`src/rtl/serial_adder_sub_pkg.sv`:
```
// Shared types and sizing helpers for the digit-serial adder/subtractor.
// Latency: n/a (declarations only).
// Backpressure: n/a.
package serial_adder_pkg;

    typedef enum logic {
        IDLE = 1'b0,
        RUN  = 1'b1
    } state_t;

    function automatic int calc_n(input int w, input int d);
        return w / d;
    endfunction

    function automatic int calc_cnt_w(input int n);
        return (n > 1) ? $clog2(n) : 1;
    endfunction

endpackage

```
`src/rtl/serial_adder_sub_fa_slice.sv`:
```
// D-bit ripple full-adder slice; also exports the carry into its top bit cell.
// Latency: combinational.
// Backpressure: none.
module fa_slice #(
    parameter int D = 1
) (
    input  logic [D-1:0] a,
    input  logic [D-1:0] b,
    input  logic         ci,
    output logic [D-1:0] s,
    output logic         co,
    output logic         c_msb_in
);

    logic [D:0] total;

    assign total = {1'b0, a} + {1'b0, b} + {{D{1'b0}}, ci};
    assign s     = total[D-1:0];
    assign co    = total[D];

    // The top cell computes s = a ^ b ^ c_in, so its carry-in falls out of the sum bit.
    assign c_msb_in = s[D-1] ^ a[D-1] ^ b[D-1];

endmodule

```
`src/rtl/serial_adder_sub.sv`:
```
// Digit-serial W-bit add/subtract, one D-bit digit per clock, LS digit first.
// Latency: start at edge E0 -> done pulse in the cycle after edge E0+W/D.
// Backpressure: start is ignored while busy; no queuing.
module serial_adder_sub
    import serial_adder_pkg::*;
#(
    parameter int W = 8,
    parameter int D = 1
) (
    input  logic         clk,
    input  logic         rst_n,
    input  logic         start,
    input  logic         sub,
    input  logic [W-1:0] a,
    input  logic [W-1:0] b,
    input  logic         cin,
    output logic         busy,
    output logic         done,
    output logic [W-1:0] sum,
    output logic         cout,
    output logic         ovf
);

    localparam int N  = calc_n(W, D);
    localparam int CW = calc_cnt_w(N);
    localparam logic [CW-1:0] LAST = CW'(N - 1);

    state_t        state;
    logic [CW-1:0] cnt;
    logic [W-1:0]  a_sr;
    logic [W-1:0]  b_sr;
    logic [W-1:0]  s_sr;
    logic [W-1:0]  s_next;
    logic [W-1:0]  dig_ext;
    logic          carry;
    logic [D-1:0]  dig_s;
    logic          dig_co;
    logic          dig_cmsb;

    fa_slice #(.D(D)) u_fa_slice (
        .a        (a_sr[D-1:0]),
        .b        (b_sr[D-1:0]),
        .ci       (carry),
        .s        (dig_s),
        .co       (dig_co),
        .c_msb_in (dig_cmsb)
    );

    // New digit enters at the top; after N shifts the first digit sits at bit 0.
    assign dig_ext = W'(dig_s);
    assign s_next  = (s_sr >> D) | (dig_ext << (W - D));

    always_ff @(posedge clk or negedge rst_n) begin
        if (!rst_n) begin
            state <= IDLE;
            cnt   <= '0;
            a_sr  <= '0;
            b_sr  <= '0;
            s_sr  <= '0;
            carry <= 1'b0;
            busy  <= 1'b0;
            done  <= 1'b0;
            sum   <= '0;
            cout  <= 1'b0;
            ovf   <= 1'b0;
        end else begin
            done <= 1'b0;
            case (state)
                IDLE: begin
                    if (start) begin
                        a_sr  <= a;
                        b_sr  <= sub ? ~b : b;
                        carry <= sub | cin;
                        cnt   <= '0;
                        busy  <= 1'b1;
                        state <= RUN;
                    end
                end
                RUN: begin
                    a_sr  <= a_sr >> D;
                    b_sr  <= b_sr >> D;
                    s_sr  <= s_next;
                    carry <= dig_co;
                    cnt   <= cnt + CW'(1);
                    if (cnt == LAST) begin
                        state <= IDLE;
                        busy  <= 1'b0;
                        done  <= 1'b1;
                        sum   <= s_next;
                        cout  <= dig_co;
                        ovf   <= dig_cmsb ^ dig_co;
                    end
                end
                default: state <= IDLE;
            endcase
        end
    end

endmodule

```
`config.mk`:
```
export PLATFORM = asap7
export DESIGN_NAME = serial_adder_sub
export DESIGN_NICKNAME = d
export VERILOG_FILES = /design/src/rtl/serial_adder_sub_pkg.sv /design/src/rtl/serial_adder_sub_fa_slice.sv /design/src/rtl/serial_adder_sub.sv
export SDC_FILE = /design/constraint.sdc
export NUM_CORES = 1
export LEC_CHECK = 0
export BUFFER_PORTS_ARGS = -buffer_cell BUFx3_ASAP7_75t_R
export CAP_MARGIN = 20
export CORE_UTILIZATION = 40
export CORNER = TC
export CTS_BUF_LIST = BUFx8_ASAP7_75t_R BUFx16f_ASAP7_75t_R
export CTS_CLUSTER_SIZE = 8
export DETAILED_ROUTE_END_ITERATION = 8
export GPL_ROUTABILITY_DRIVEN = 0
export GPL_TIMING_DRIVEN = 0
export MAX_ROUTING_LAYER = M5
export SLEW_MARGIN = 20
export SYNTH_ARGS = -nofsm -noshare
export SYNTH_HDL_FRONTEND = slang
export SYNTH_HIERARCHICAL = 1
export SYNTH_MINIMUM_KEEP_SIZE = 0
export SYNTH_SLANG_ARGS = --single-unit
```
`constraint.sdc`:
```
# times in ps, capacitances in fF
create_clock -name clk -period 246 [get_ports clk]
set_clock_uncertainty 20 [all_clocks]
set_input_delay 12.3 -clock clk [delete_from_list [all_inputs] [get_ports clk]]
set_output_delay 12.3 -clock clk [all_outputs]
set_load 5 [all_outputs]
```
==> out/qor.csv, run 1 <==
stage;metric;value;unit
outcome;status;finished clean;
cells_and_area;final_cells;355;
sta;final.period_utilization;97.4;%
cts;cts_buffers;5;
global_route;grt_pass1_vias;1859;
cts;clkLatencyLatePin;48;ps
floorplan;io_pins;33;
worst_setup_path;reg2regPathDepth;4;
global_route;grt_max_degree;41;
synthesis;synthAdderAreaFrac;0.694;%
sta;timing_hold_violations_final;0;
worst_setup_path;cp-start-kind;flop;
cells_and_area;antenna_cells;0;
drt;routedWlPerCell;1.41;um
drt;routed_via_density;5.52;
worst_setup_path;r2r_setup_slack;6;ps
cts;clk_pin_slew;17;ps
synthesis;synthArstFlopShare;100;%
worst_setup_path;arrival;250;ps
place;dp_hpwl;346;um
synthesis;netlist_instances;193;
drt;drc;0;
worst_setup_path;cpPeakStageDelay;79;ps
power_and_ir_drop;leakagePower;0.0265;uW
sta;tns;0;ps
floorplan;rows;31;
floorplan;die_area;112;um2
drt;drtIter0Drc;14;
global_route;overflow;0;
sta;setup_viol;0;
worst_setup_path;cp_slowest_cell;DFFASRHQNx1;
drt;ant_nets;0;
synthesis;syn_area_per_cell;0.152;um2
sta;finalCriticalPeriod;240;ps
worst_setup_path;critPathCaptureType;flop;
cells_and_area;syn2layout_area_growth;30.6;%
cts;clock_path_buffers;2;
synthesis;netlist_area;29.4;um2
global_route;grt_usage;7.72;%
worst_setup_path;cp.required;256;ps
cells_and_area;nets;314;
floorplan;fp.coreArea;71.4;um2
worst_setup_path;timing.rr.end;sum[4];
cts;postCtsSetupBuffers;0;
synthesis;synth_comb_area_leader;compound AO/OA/AOI/OAI gates;
drt;vias;1958;
worst_setup_path;critPathBufInv;1;
hold_path;worstHoldStart;a[4];
cells_and_area;drive_gt1_share;45.4;%
hold_path;hold_class;in2reg;
drt;wl;502;um
floorplan;initial_core_util;41.2;%
synthesis;ys_warn_count;33;
synthesis;yosys.area_share.simple;12.4;%
sta;tightest_slew;174;ps
cts;clock-sinks;40;
floorplan;die_w;10.6;um
synthesis;ys_ff_latch;40;
place;portBuffers;31;
power_and_ir_drop;powerDensity;25000;nW/um2
synthesis;synthFlopType;DFFASRHQNx1;
synthesis;yosys.area_share.xor_xnor;6.00;%
synthesis;yosysSeqAreaShare;51.5;%
cts;cts_tree;done;
hold_path;worstHoldPathCells;5;
sta;slew_viol_final;0;
worst_setup_path;critPathKind;reg2reg;
run;cap_violations;0;
sta;max_freq;4.18;GHz
power_and_ir_drop;ir_worst_vdd;5.28;mV
sta;rsz0062_at_grt;false;
synthesis;synth-compound-area-share;20.7;%
worst_setup_path;crit_chain;OR4x2 > BUFx6f > AND2x2 > AOI21x1;
place;dp.cells;325;
synthesis;synth.distinct_cells;25;
cts;cts-htree-levels;2;
worst_setup_path;crit_family;simple AND/OR/NAND/NOR gates;
worst_setup_path;crit_fanout;10;
floorplan;die_h;10.6;um
sta;slew_headroom;45.8;%
worst_setup_path;r2r-start;state;
cts;clockRootBuffer;BUFx8;
drt;drtPass1Iterations;2;
hold_path;hold_end;a_sr[4];
global_route;grt_pass1_wl;848;um
## kinds of logic (layout without fill, tap and decap cells)
kind of cell | count (synthesis) | in the layout
AOI/OAI and AO/OA | 54 | 54
buffers and inverters | 45 | 106
and+or+nand+nor | 41 | 41
DFF | 40 | 40
xor gates and xnor gates | 11 | 11
adders and majority gates | 1 | 1
other | 1 | 40
## final cells by class
class / count / area (um2)
fill: 421 / 33.0
sequential: 40 / 15.2
multi-input combinational: 107 / 11.8
timing repair buffer: 53 / 4.32
tap: 62 / 1.81
tie: 40 / 1.75
inverter: 33 / 1.52
buffer: 12 / 1.02
clock buffer: 5 / 0.875
clock inverter: 3 / 0.219
## repair_timing
action | CTS | global route
endpoints found under the setup margin | 0 | 6
hold buffers | 22 | 0
endpoints found under the hold margin | 57 | 0
gates resized for setup | 0 | 2
## routing by layer
metal	up-vias	global-route usage (%)	part of all wire [%]	wire length, um
M7	-	-	0	0
M6	0	-	0	0
M5	0	1.79	3.0	15
M4	14	2.45	7.8	39
M3	73	11.5	48	239
M2	1107	13.3	41	208
M1	764	-	-	-
## worst reg2reg max path: stages (launching register included)
cell and delay [ps]:
DFFASRHQNx1 79, OR4x2 61, BUFx6f 27, AND2x2 24, AOI21x1 11
## synthesized netlist by cell type, types with 4 or more instances
| library cell | instances | area, um2 |
|---|---|---|
| AND2x2 | 8 | 0.700 |
| AO21x1 | 4 | 0.350 |
| AO22x1 | 8 | 1.05 |
| AOI21x1 | 10 | 1.17 |
| BUFx2 | 10 | 0.729 |
| DFFASRHQNx1 | 40 | 15.2 |
| INVx1 | 31 | 1.36 |
| NAND2x1 | 20 | 1.75 |
| OA211x2 | 7 | 0.816 |
| OA21x2 | 21 | 2.14 |
| OR2x2 | 5 | 0.437 |
| XNOR2x2 | 9 | 1.44 |
## through the flow
step / total power [uW] / utilization [%] / instance area (um2) / hold slack, ps / worst slack [ps]
finish: 960 / 53.8 / 38.4 / 1.38 / 6.48
global route: 996 / 53.8 / 38.4 / 1.34 / 0.919
CTS: 963 / 53.7 / 38.3 / 0.263 / 4.57
detailed placement: 815 / 49.9 / 35.6 / 14.4 / 5.98
global placement: 810 / 49.9 / 35.6 / 15.3 / 8.05
floorplan: 727 / - / 31.1 / -28.9 / 18.8
## where the power goes
| part | switching [uW] | internal [uW] |
|---|---|---|
| clock network | 69.6 | 73.9 |
| logic | 220 | 227 |
| registers | 53.9 | 316 |
## sequential cells by signal, indices dropped and copies added (netlist names)
register / cells
s_sr: 7
cout: 1
done: 1
busy: 1
cnt: 3
ovf: 1
b_sr: 8
carry: 1
a_sr: 8
state: 1
sum: 8
## cells in the final DEF (no fill, tap or decap)
master	synthesis	routed
AND2x2	8	7
AND2x4	0	1
AND3x1	2	2
AO21x1	4	4
AO21x2	2	2
AO22x1	8	8
AO31x2	1	1
AOI21x1	10	10
BUFx2	10	32
BUFx3	0	31
BUFx6f	2	2
BUFx8	0	5
DFFASRHQNx1	40	40
FAx1	1	1
INVx1	31	30
INVx2	0	2
INVx3	2	3
INVx4	0	1
NAND2x1	20	20
NOR2x1	2	2
OA211x2	7	7
OA21x2	21	21
OAI21x1	1	1
OR2x2	5	5
OR2x4	1	1
OR3x1	2	2
OR4x2	1	1
TIEHIx1	1	40
XNOR2x2	9	9
XOR2x2	2	2
## how the worst max path moves through the flow
| stage | cells past startpoint | start | slack, ps | end |
|---|---|---|---|---|
| finish | 4 | state | 6 | sum[4] |
| global route | 4 | state | 0.9 | sum[0] |
| CTS | 4 | state | 5 | sum[6] |
| detailed placement | 4 | state | 6 | sum[5] |
| global placement | 4 | cnt[0] | 8 | sum[5] |
| floorplan | 6 | a_sr[0] | 19 | ovf |
No activity file was read; power rests on OpenSTA's default activity.
==> run 2, diff against run 1 <==
--- a/config.mk
+++ b/config.mk
@@ -5,6 +5,7 @@
 export SDC_FILE = /design/constraint.sdc
 export NUM_CORES = 1
 export LEC_CHECK = 0
+export ABC_AREA = 1
 export BUFFER_PORTS_ARGS = -buffer_cell BUFx3_ASAP7_75t_R
 export CAP_MARGIN = 20
 export CORE_UTILIZATION = 40
==> run 2 against run 1 <==
Fmax increased by 1.5%. Sequential cell count unchanged. Non-clock buffer count increased by 20. Sequential share of layout area decreased by 4.8 points. Sequential power decreased by 11%. Combinational power increased by 25%. Cell count increased by 12%. Hold slack got worse by 0.19 ps. Register-to-register slack improved by 3 ps. Critical path type unchanged.
==> out/qor.csv, run 2 <==
stage;metric;value;unit;change
global_route;grt_max_degree;41;;unchanged
synthesis;synth_area_leaders;DFFASRHQNx1 (46%), NAND2x1 (6.6%), NAND3x1 (6.3%);;
worst_setup_path;crit_fanout;3;;-7
cells_and_area;antenna_cells;0;;unchanged
cts;cts-htree-levels;2;;unchanged
drt;vias;2033;;+3.8%
worst_setup_path;r2r_setup_slack;10;ps;+3 ps
floorplan;die_area;124;um2;+11%
worst_setup_path;crit_chain;INVx1 > FAx1 > INVx3 > XOR2x2 > NAND3x1 > NAND2x2;;
run;cap_violations;0;;unchanged
place;dp_hpwl;359;um;+3.8%
synthesis;synth_commonest_cells;DFFASRHQNx1 (40), INVx1 (33), NAND2x1 (25);;
worst_setup_path;cp-start-kind;flop;;
drt;ant_nets;0;;unchanged
cells_and_area;syn2layout_area_growth;31.4;%;
floorplan;die_h;11.1;um;+5.2%
cells_and_area;final_cell_mix;BUFx2 (44), DFFASRHQNx1 (40), TIEHIx1 (40);;
drt;drc;0;;unchanged
synthesis;yosysSeqAreaShare;45.5;%;-6.0 points
sta;setup_viol;0;;unchanged
worst_setup_path;cp_slowest_cell;DFFASRHQNx1;;
cells_and_area;drive_gt1_share;37.5;%;-7.9 points
synthesis;yosys.area_share.simple;24.5;%;+12 points
synthesis;syn_area_per_cell;0.157;um2;+3.1%
synthesis;synthAdderAreaFrac;0.613;%;-0.081 points
synthesis;yosysMostFrequentCell;DFFASRHQNx1;;
floorplan;die_w;11.1;um;+5.2%
cts;clockRootBuffer;BUFx8;;
synthesis;ys_warn_count;33;;unchanged
cells_and_area;nets;352;;+12%
power_and_ir_drop;powerDensity;23600;nW/um2;-5.6%
cells_and_area;final_common_cell;BUFx2;;
floorplan;io_pins;33;;unchanged
synthesis;synth-compound-area-share;14.3;%;-6.4 points
synthesis;yosysTopAreaCell;DFFASRHQNx1;;
global_route;grt_pass1_vias;2144;;+15%
floorplan;fp.coreArea;80.8;um2;+13%
cts;cts_tree;done;;
cells_and_area;biggestRegsByFlops;a_sr (8), b_sr (8), sum (8);;
place;portBuffers;31;;unchanged
sta;rsz0062_at_grt;false;;
outcome;status;finished clean;;
worst_setup_path;arrival;246;ps;-4 ps
drt;drtIter0Drc;19;;+5
cts;clock-sinks;40;;unchanged
sta;finalCriticalPeriod;236;ps;-3.50 ps
synthesis;synthArstFlopShare;100;%;unchanged
sta;tightest_slew;178;ps;+4.43 ps
synthesis;synth_comb_area_leader;simple AND/OR/NAND/NOR gates;;
cts;clock_path_buffers;2;;unchanged
synthesis;synthFlopType;DFFASRHQNx1;;
cts;cts_buffers;5;;unchanged
worst_setup_path;cp.required;256;ps;about the same
floorplan;initial_core_util;41.2;%;about the same
global_route;overflow;0;;unchanged
floorplan;rows;33;;+6.5%
sta;tns;0;ps;unchanged
worst_setup_path;cpPeakStageDelay;63;ps;-16 ps
global_route;grt_pass1_wl;915;um;+7.9%
cts;clkLatencyLatePin;47;ps;about the same
sta;slew_viol_final;0;;unchanged
synthesis;synth_top_cell_area_share;45.5;%;-6.0 points
worst_setup_path;critPathKind;reg2reg;;
worst_setup_path;critPathCaptureType;flop;;
global_route;grt_usage;7.38;%;-0.34 points
sta;timing_hold_violations_final;0;;unchanged
drt;drtPass1Iterations;3;;+1
synthesis;ys_ff_latch;40;;unchanged
hold_path;hold_class;in2reg;;
drt;wl;507;um;+1.0%
synthesis;synth.distinct_cells;29;;+16%
cts;clk_pin_slew;16;ps;about the same
sta;max_freq;4.24;GHz;+1.5%
power_and_ir_drop;leakagePower;0.0303;uW;+14%
power_and_ir_drop;ir_worst_vdd;5.10;mV;-3.5%
synthesis;netlist_instances;212;;+9.8%
sta;slew_headroom;44.4;%;-1.4 points
synthesis;netlist_area;33.3;um2;+13%
sta;fin_hold_ws;1.19;ps;-0.192 ps
synthesis;yosys.area_share.xor_xnor;4.81;%;-1.2 points
drt;routed_via_density;5.12;;-7.2%
sta;final.period_utilization;95.9;%;-1.4 points
cts;postCtsResizedCells;0;;unchanged
drt;routedWlPerCell;1.28;um;-9.7%
==> run 2: through the flow <==
step                power [uW]  instances  setup WS (ps)  utilization, %  cell area (um2)
floorplan                  784        251           17.9               -             35.0
global placement           863        348           8.79            49.1             39.7
detailed placement         867        348           8.64            49.1             39.7
CTS                       1040        397           8.71            54.2             43.8
global route              1080        397           4.39            54.2             43.8
finish                    1030        397           9.98            54.2             43.8
==> run 2: cell families after synthesis <==
kind of cell             after synthesis
XOR/XNOR                              10
other                                  1
AND/OR/NAND/NOR                       70
AO/OA/AOI/OAI                         40
flip-flops                            40
adder cells (fa/ha/maj)                1
buffers and inverters                 50
==> run 2: final timing paths <==
kind | startpoint | end | cells past startpoint
min | sub | carry | 4
min reg2reg | a_sr[2] | a_sr[2] | 1
min in group asynchronous | rst_n | sum[4] | 3
max | a_sr[0] | ovf | 6
max reg2reg | a_sr[0] | ovf | 6
max in group asynchronous | rst_n | b_sr[0] | 3
==> run 2: critical path: cells and delay by family, from the launching register on <==
kind,cells,cell delay [ps]
and+or+nand+nor,2,28
adders and majority gates,1,34
xor gates and xnor gates,1,37
DFF,1,63
buffers and inverters,2,36
==> run 2: cell type report <==
| cell class | count | area [um2] |
|---|---|---|
| buffer | 13 | 1.65 |
| clock buffer | 6 | 1.05 |
| sequential | 40 | 15.2 |
| fill | 448 | 37.0 |
| multi-input combinational | 121 | 14.7 |
| tie | 40 | 1.75 |
| inverter | 37 | 1.75 |
| tap | 66 | 1.92 |
| timing repair buffer | 72 | 5.70 |
| clock inverter | 2 | 0.0875 |
==> run 2: power breakdown <==
part	switching (uW)	leakage (uW)	internal, uW	total, uW
sequential	39.5	0.00653	288	328
combinational	327	0.0222	231	558
clock	62.7	0.00148	84.2	147
==> run 2: per-layer routing <==
| metal | track usage, % | wire length [um] | vias up |
|---|---|---|---|
| M7 | - | 0 | - |
| M6 | - | 0 | 0 |
| M5 | 1.42 | 12 | 0 |
| M4 | 2.29 | 37 | 16 |
| M3 | 12.0 | 260 | 69 |
| M2 | 11.8 | 197 | 1104 |
| M1 | - | - | 844 |
==> run 2: timing repair <==
action	CTS	global route
hold buffers	41	0
setup buffers	0	0
endpoints found under the hold margin	57	0
==> run 3, diff against run 2 <==
--- a/config.mk
+++ b/config.mk
@@ -6,7 +6,7 @@
 export NUM_CORES = 1
 export LEC_CHECK = 0
 export ABC_AREA = 1
-export BUFFER_PORTS_ARGS = -buffer_cell BUFx3_ASAP7_75t_R
+export BUFFER_PORTS_ARGS = -buffer_cell BUFx2_ASAP7_75t_R
 export CAP_MARGIN = 20
 export CORE_UTILIZATION = 40
 export CORNER = TC
==> run 3 against run 2 <==
Sequential share of layout area grew 0.54 points. Setup slack better by 0.63 ps. Total power fell by 1.3%. Via count rose by 0.25%. Critical path type unchanged.
==> out/qor.csv, run 3 (synthesis gave the netlist of run 2 again) <==
stage;metric;value;unit;change
outcome;status;finished clean;;
worst_setup_path;critPathKind;reg2reg;;
floorplan;io_pins;33;;unchanged
sta;finalCriticalPeriod;235;ps;-0.634 ps
worst_setup_path;arrival;245;ps;about the same
cts;clockRootBuffer;BUFx8;;
sta;slew_headroom;45.1;%;+0.74 points
power_and_ir_drop;switchingPower;427;uW;-0.54%
sta;tightest_slew;176;ps;-2.37 ps
sta;slew_viol_final;0;;unchanged
power_and_ir_drop;seqPwrFrac;32.1;%;+0.4 points
cts;cts_buffers;5;;unchanged
global_route;grt_pass1_vias;2047;;-4.5%
cts;postCtsSetupBuffers;0;;unchanged
worst_setup_path;critPathCaptureType;flop;;
drt;routedWlPerCell;1.26;um;-1.4%
worst_setup_path;cp-start-kind;flop;;
drt;wl;496;um;-2.2%
global_route;grt_max_degree;41;;unchanged
worst_setup_path;timing.rr.end;sum[7];;
floorplan;die_h;11.1;um;unchanged
power_and_ir_drop;clock_power_share;14.4;%;+0.2 points
sta;setup_viol;0;;unchanged
hold_path;hold_class;in2reg;;
worst_setup_path;r2r-start;a_sr[0];;
drt;drc;0;;unchanged
floorplan;initial_core_util;41.2;%;unchanged
drt;vias;2038;;+0.25%
floorplan;die_area;124;um2;unchanged
worst_setup_path;r2r_setup_slack;11;ps;about the same
cells_and_area;final_cells;394;;-0.76%
worst_setup_path;cp.required;256;ps;about the same
sta;rsz0062_at_grt;false;;
drt;drtIter0Drc;29;;+10
cells_and_area;drive_gt1_share;36.9;%;-0.57 points
sta;timing_hold_violations_final;0;;unchanged
cells_and_area;nets;349;;-0.85%
cells_and_area;final_cell_mix;BUFx2 (72), DFFASRHQNx1 (40), TIEHIx1 (40);;
global_route;grt_pass1_wl;880;um;-3.8%
floorplan;fp.coreArea;80.8;um2;unchanged
sta;tns;0;ps;unchanged
power_and_ir_drop;powerDensity;23600;nW/um2;+0.20%
floorplan;die_w;11.1;um;unchanged
cells_and_area;biggestRegsByFlops;a_sr (8), b_sr (8), sum (8);;
run;cap_violations;0;;unchanged
cts;clock_path_buffers;2;;unchanged
cts;clock-sinks;40;;unchanged
global_route;overflow;0;;unchanged
place;dp_hpwl;356;um;-0.92%
hold_path;hold_end;carry;;
drt;routed_via_density;5.17;;+1.0%
global_route;grt_usage;7.12;%;-0.26 points
power_and_ir_drop;leakagePower;0.0288;uW;-4.9%
hold_path;worstHoldStart;sub;;
worst_setup_path;crit_fanout;2;;-1
place;dp.cells;348;;unchanged
power_and_ir_drop;comb_power_share;53.5;%;-0.5 points
power_and_ir_drop;ir_worst_vdd;5.29;mV;+3.8%
cts;clk_pin_slew;16;ps;about the same
cts;clkLatencyLatePin;48;ps;about the same
power_and_ir_drop;swShare;41.9;%;+0.33 points
cts;cts_tree;done;;
drt;drtPass1Iterations;3;;unchanged
sta;max_freq;4.25;GHz;+0.27%
power_and_ir_drop;p_int;592;uW;-1.9%
cells_and_area;antenna_cells;0;;unchanged
cts;cts-htree-levels;2;;unchanged
sta;final.period_utilization;95.7;%;-0.26 points
place;portBuffers;31;;unchanged
cells_and_area;final_common_cell;BUFx2;;
drt;ant_nets;0;;unchanged
hold_path;worstHoldPathCells;4;;unchanged
cells_and_area;syn2layout_area_growth;29.4;%;
floorplan;rows;33;;unchanged
worst_setup_path;reg2regPathDepth;5;;-1
-- run 3: what timing repair did --
item	CTS	global route
gates resized for setup	0	0
hold endpoints to repair	57	0
hold buffers	38	0
-- run 3: per-stage QoR --
stage	total power, uW	util (%)	worst slack [ps]	instance area [um2]	hold slack [ps]
floorplan	784	-	17.9	35.0	-28.9
CTS	1030	53.3	7.70	43.1	0.407
finish	1020	53.3	10.6	43.1	1.13
global route	1060	53.3	0.0822	43.1	2.50
global placement	851	48.5	8.74	39.2	17.1
detailed placement	855	48.5	7.62	39.2	17.5
-- run 3: worst max path at each step --
stage | start | to | depth (start not counted)
finish | a_sr[0] | sum[7] | 5
global route | a_sr[0] | sum[7] | 5
CTS | a_sr[0] | sum[7] | 5
detailed placement | a_sr[0] | sum[7] | 5
global placement | a_sr[0] | sum[7] | 5
floorplan | a_sr[0] | ovf | 6
-- run 3: power by group through the flow --
stage | Sequential, uW | Combinational (uW) | Clock (uW)
after floorplan | 329 | 456 | 0
after global placement | 331 | 520 | 0
after detailed placement | 332 | 523 | 0
after CTS | 328 | 551 | 150
after global routing | 333 | 574 | 155
final | 328 | 545 | 146
-- run 3: layer usage --
metal,vias up,global-route usage [%],routed length (um)
M4,16,2.09,36
M2,1118,11.9,200
M6,0,-,0
M7,-,-,0
M5,0,1.66,13
M3,65,11.0,246
M1,839,-,-
-- run 3: cell type report --
type                    count  area (um2)
fillers                   457        37.7
flip-flops and latches     40        15.2
multi-input cells         121        14.7
repair buffers             69        5.03
well taps                  66        1.92
inverters                  37        1.75
tie cells                  40        1.75
plain buffers              13        1.65
clock buffers               6        1.05
clock inverters             2      0.0875
-- run 3: worst max-delay path: stages (launching register included) --
cell         delay, ps
DFFASRHQNx1         65
INVx1               21
FAx1                64
INVx3               16
NAND3x1             17
NAND2x2             14
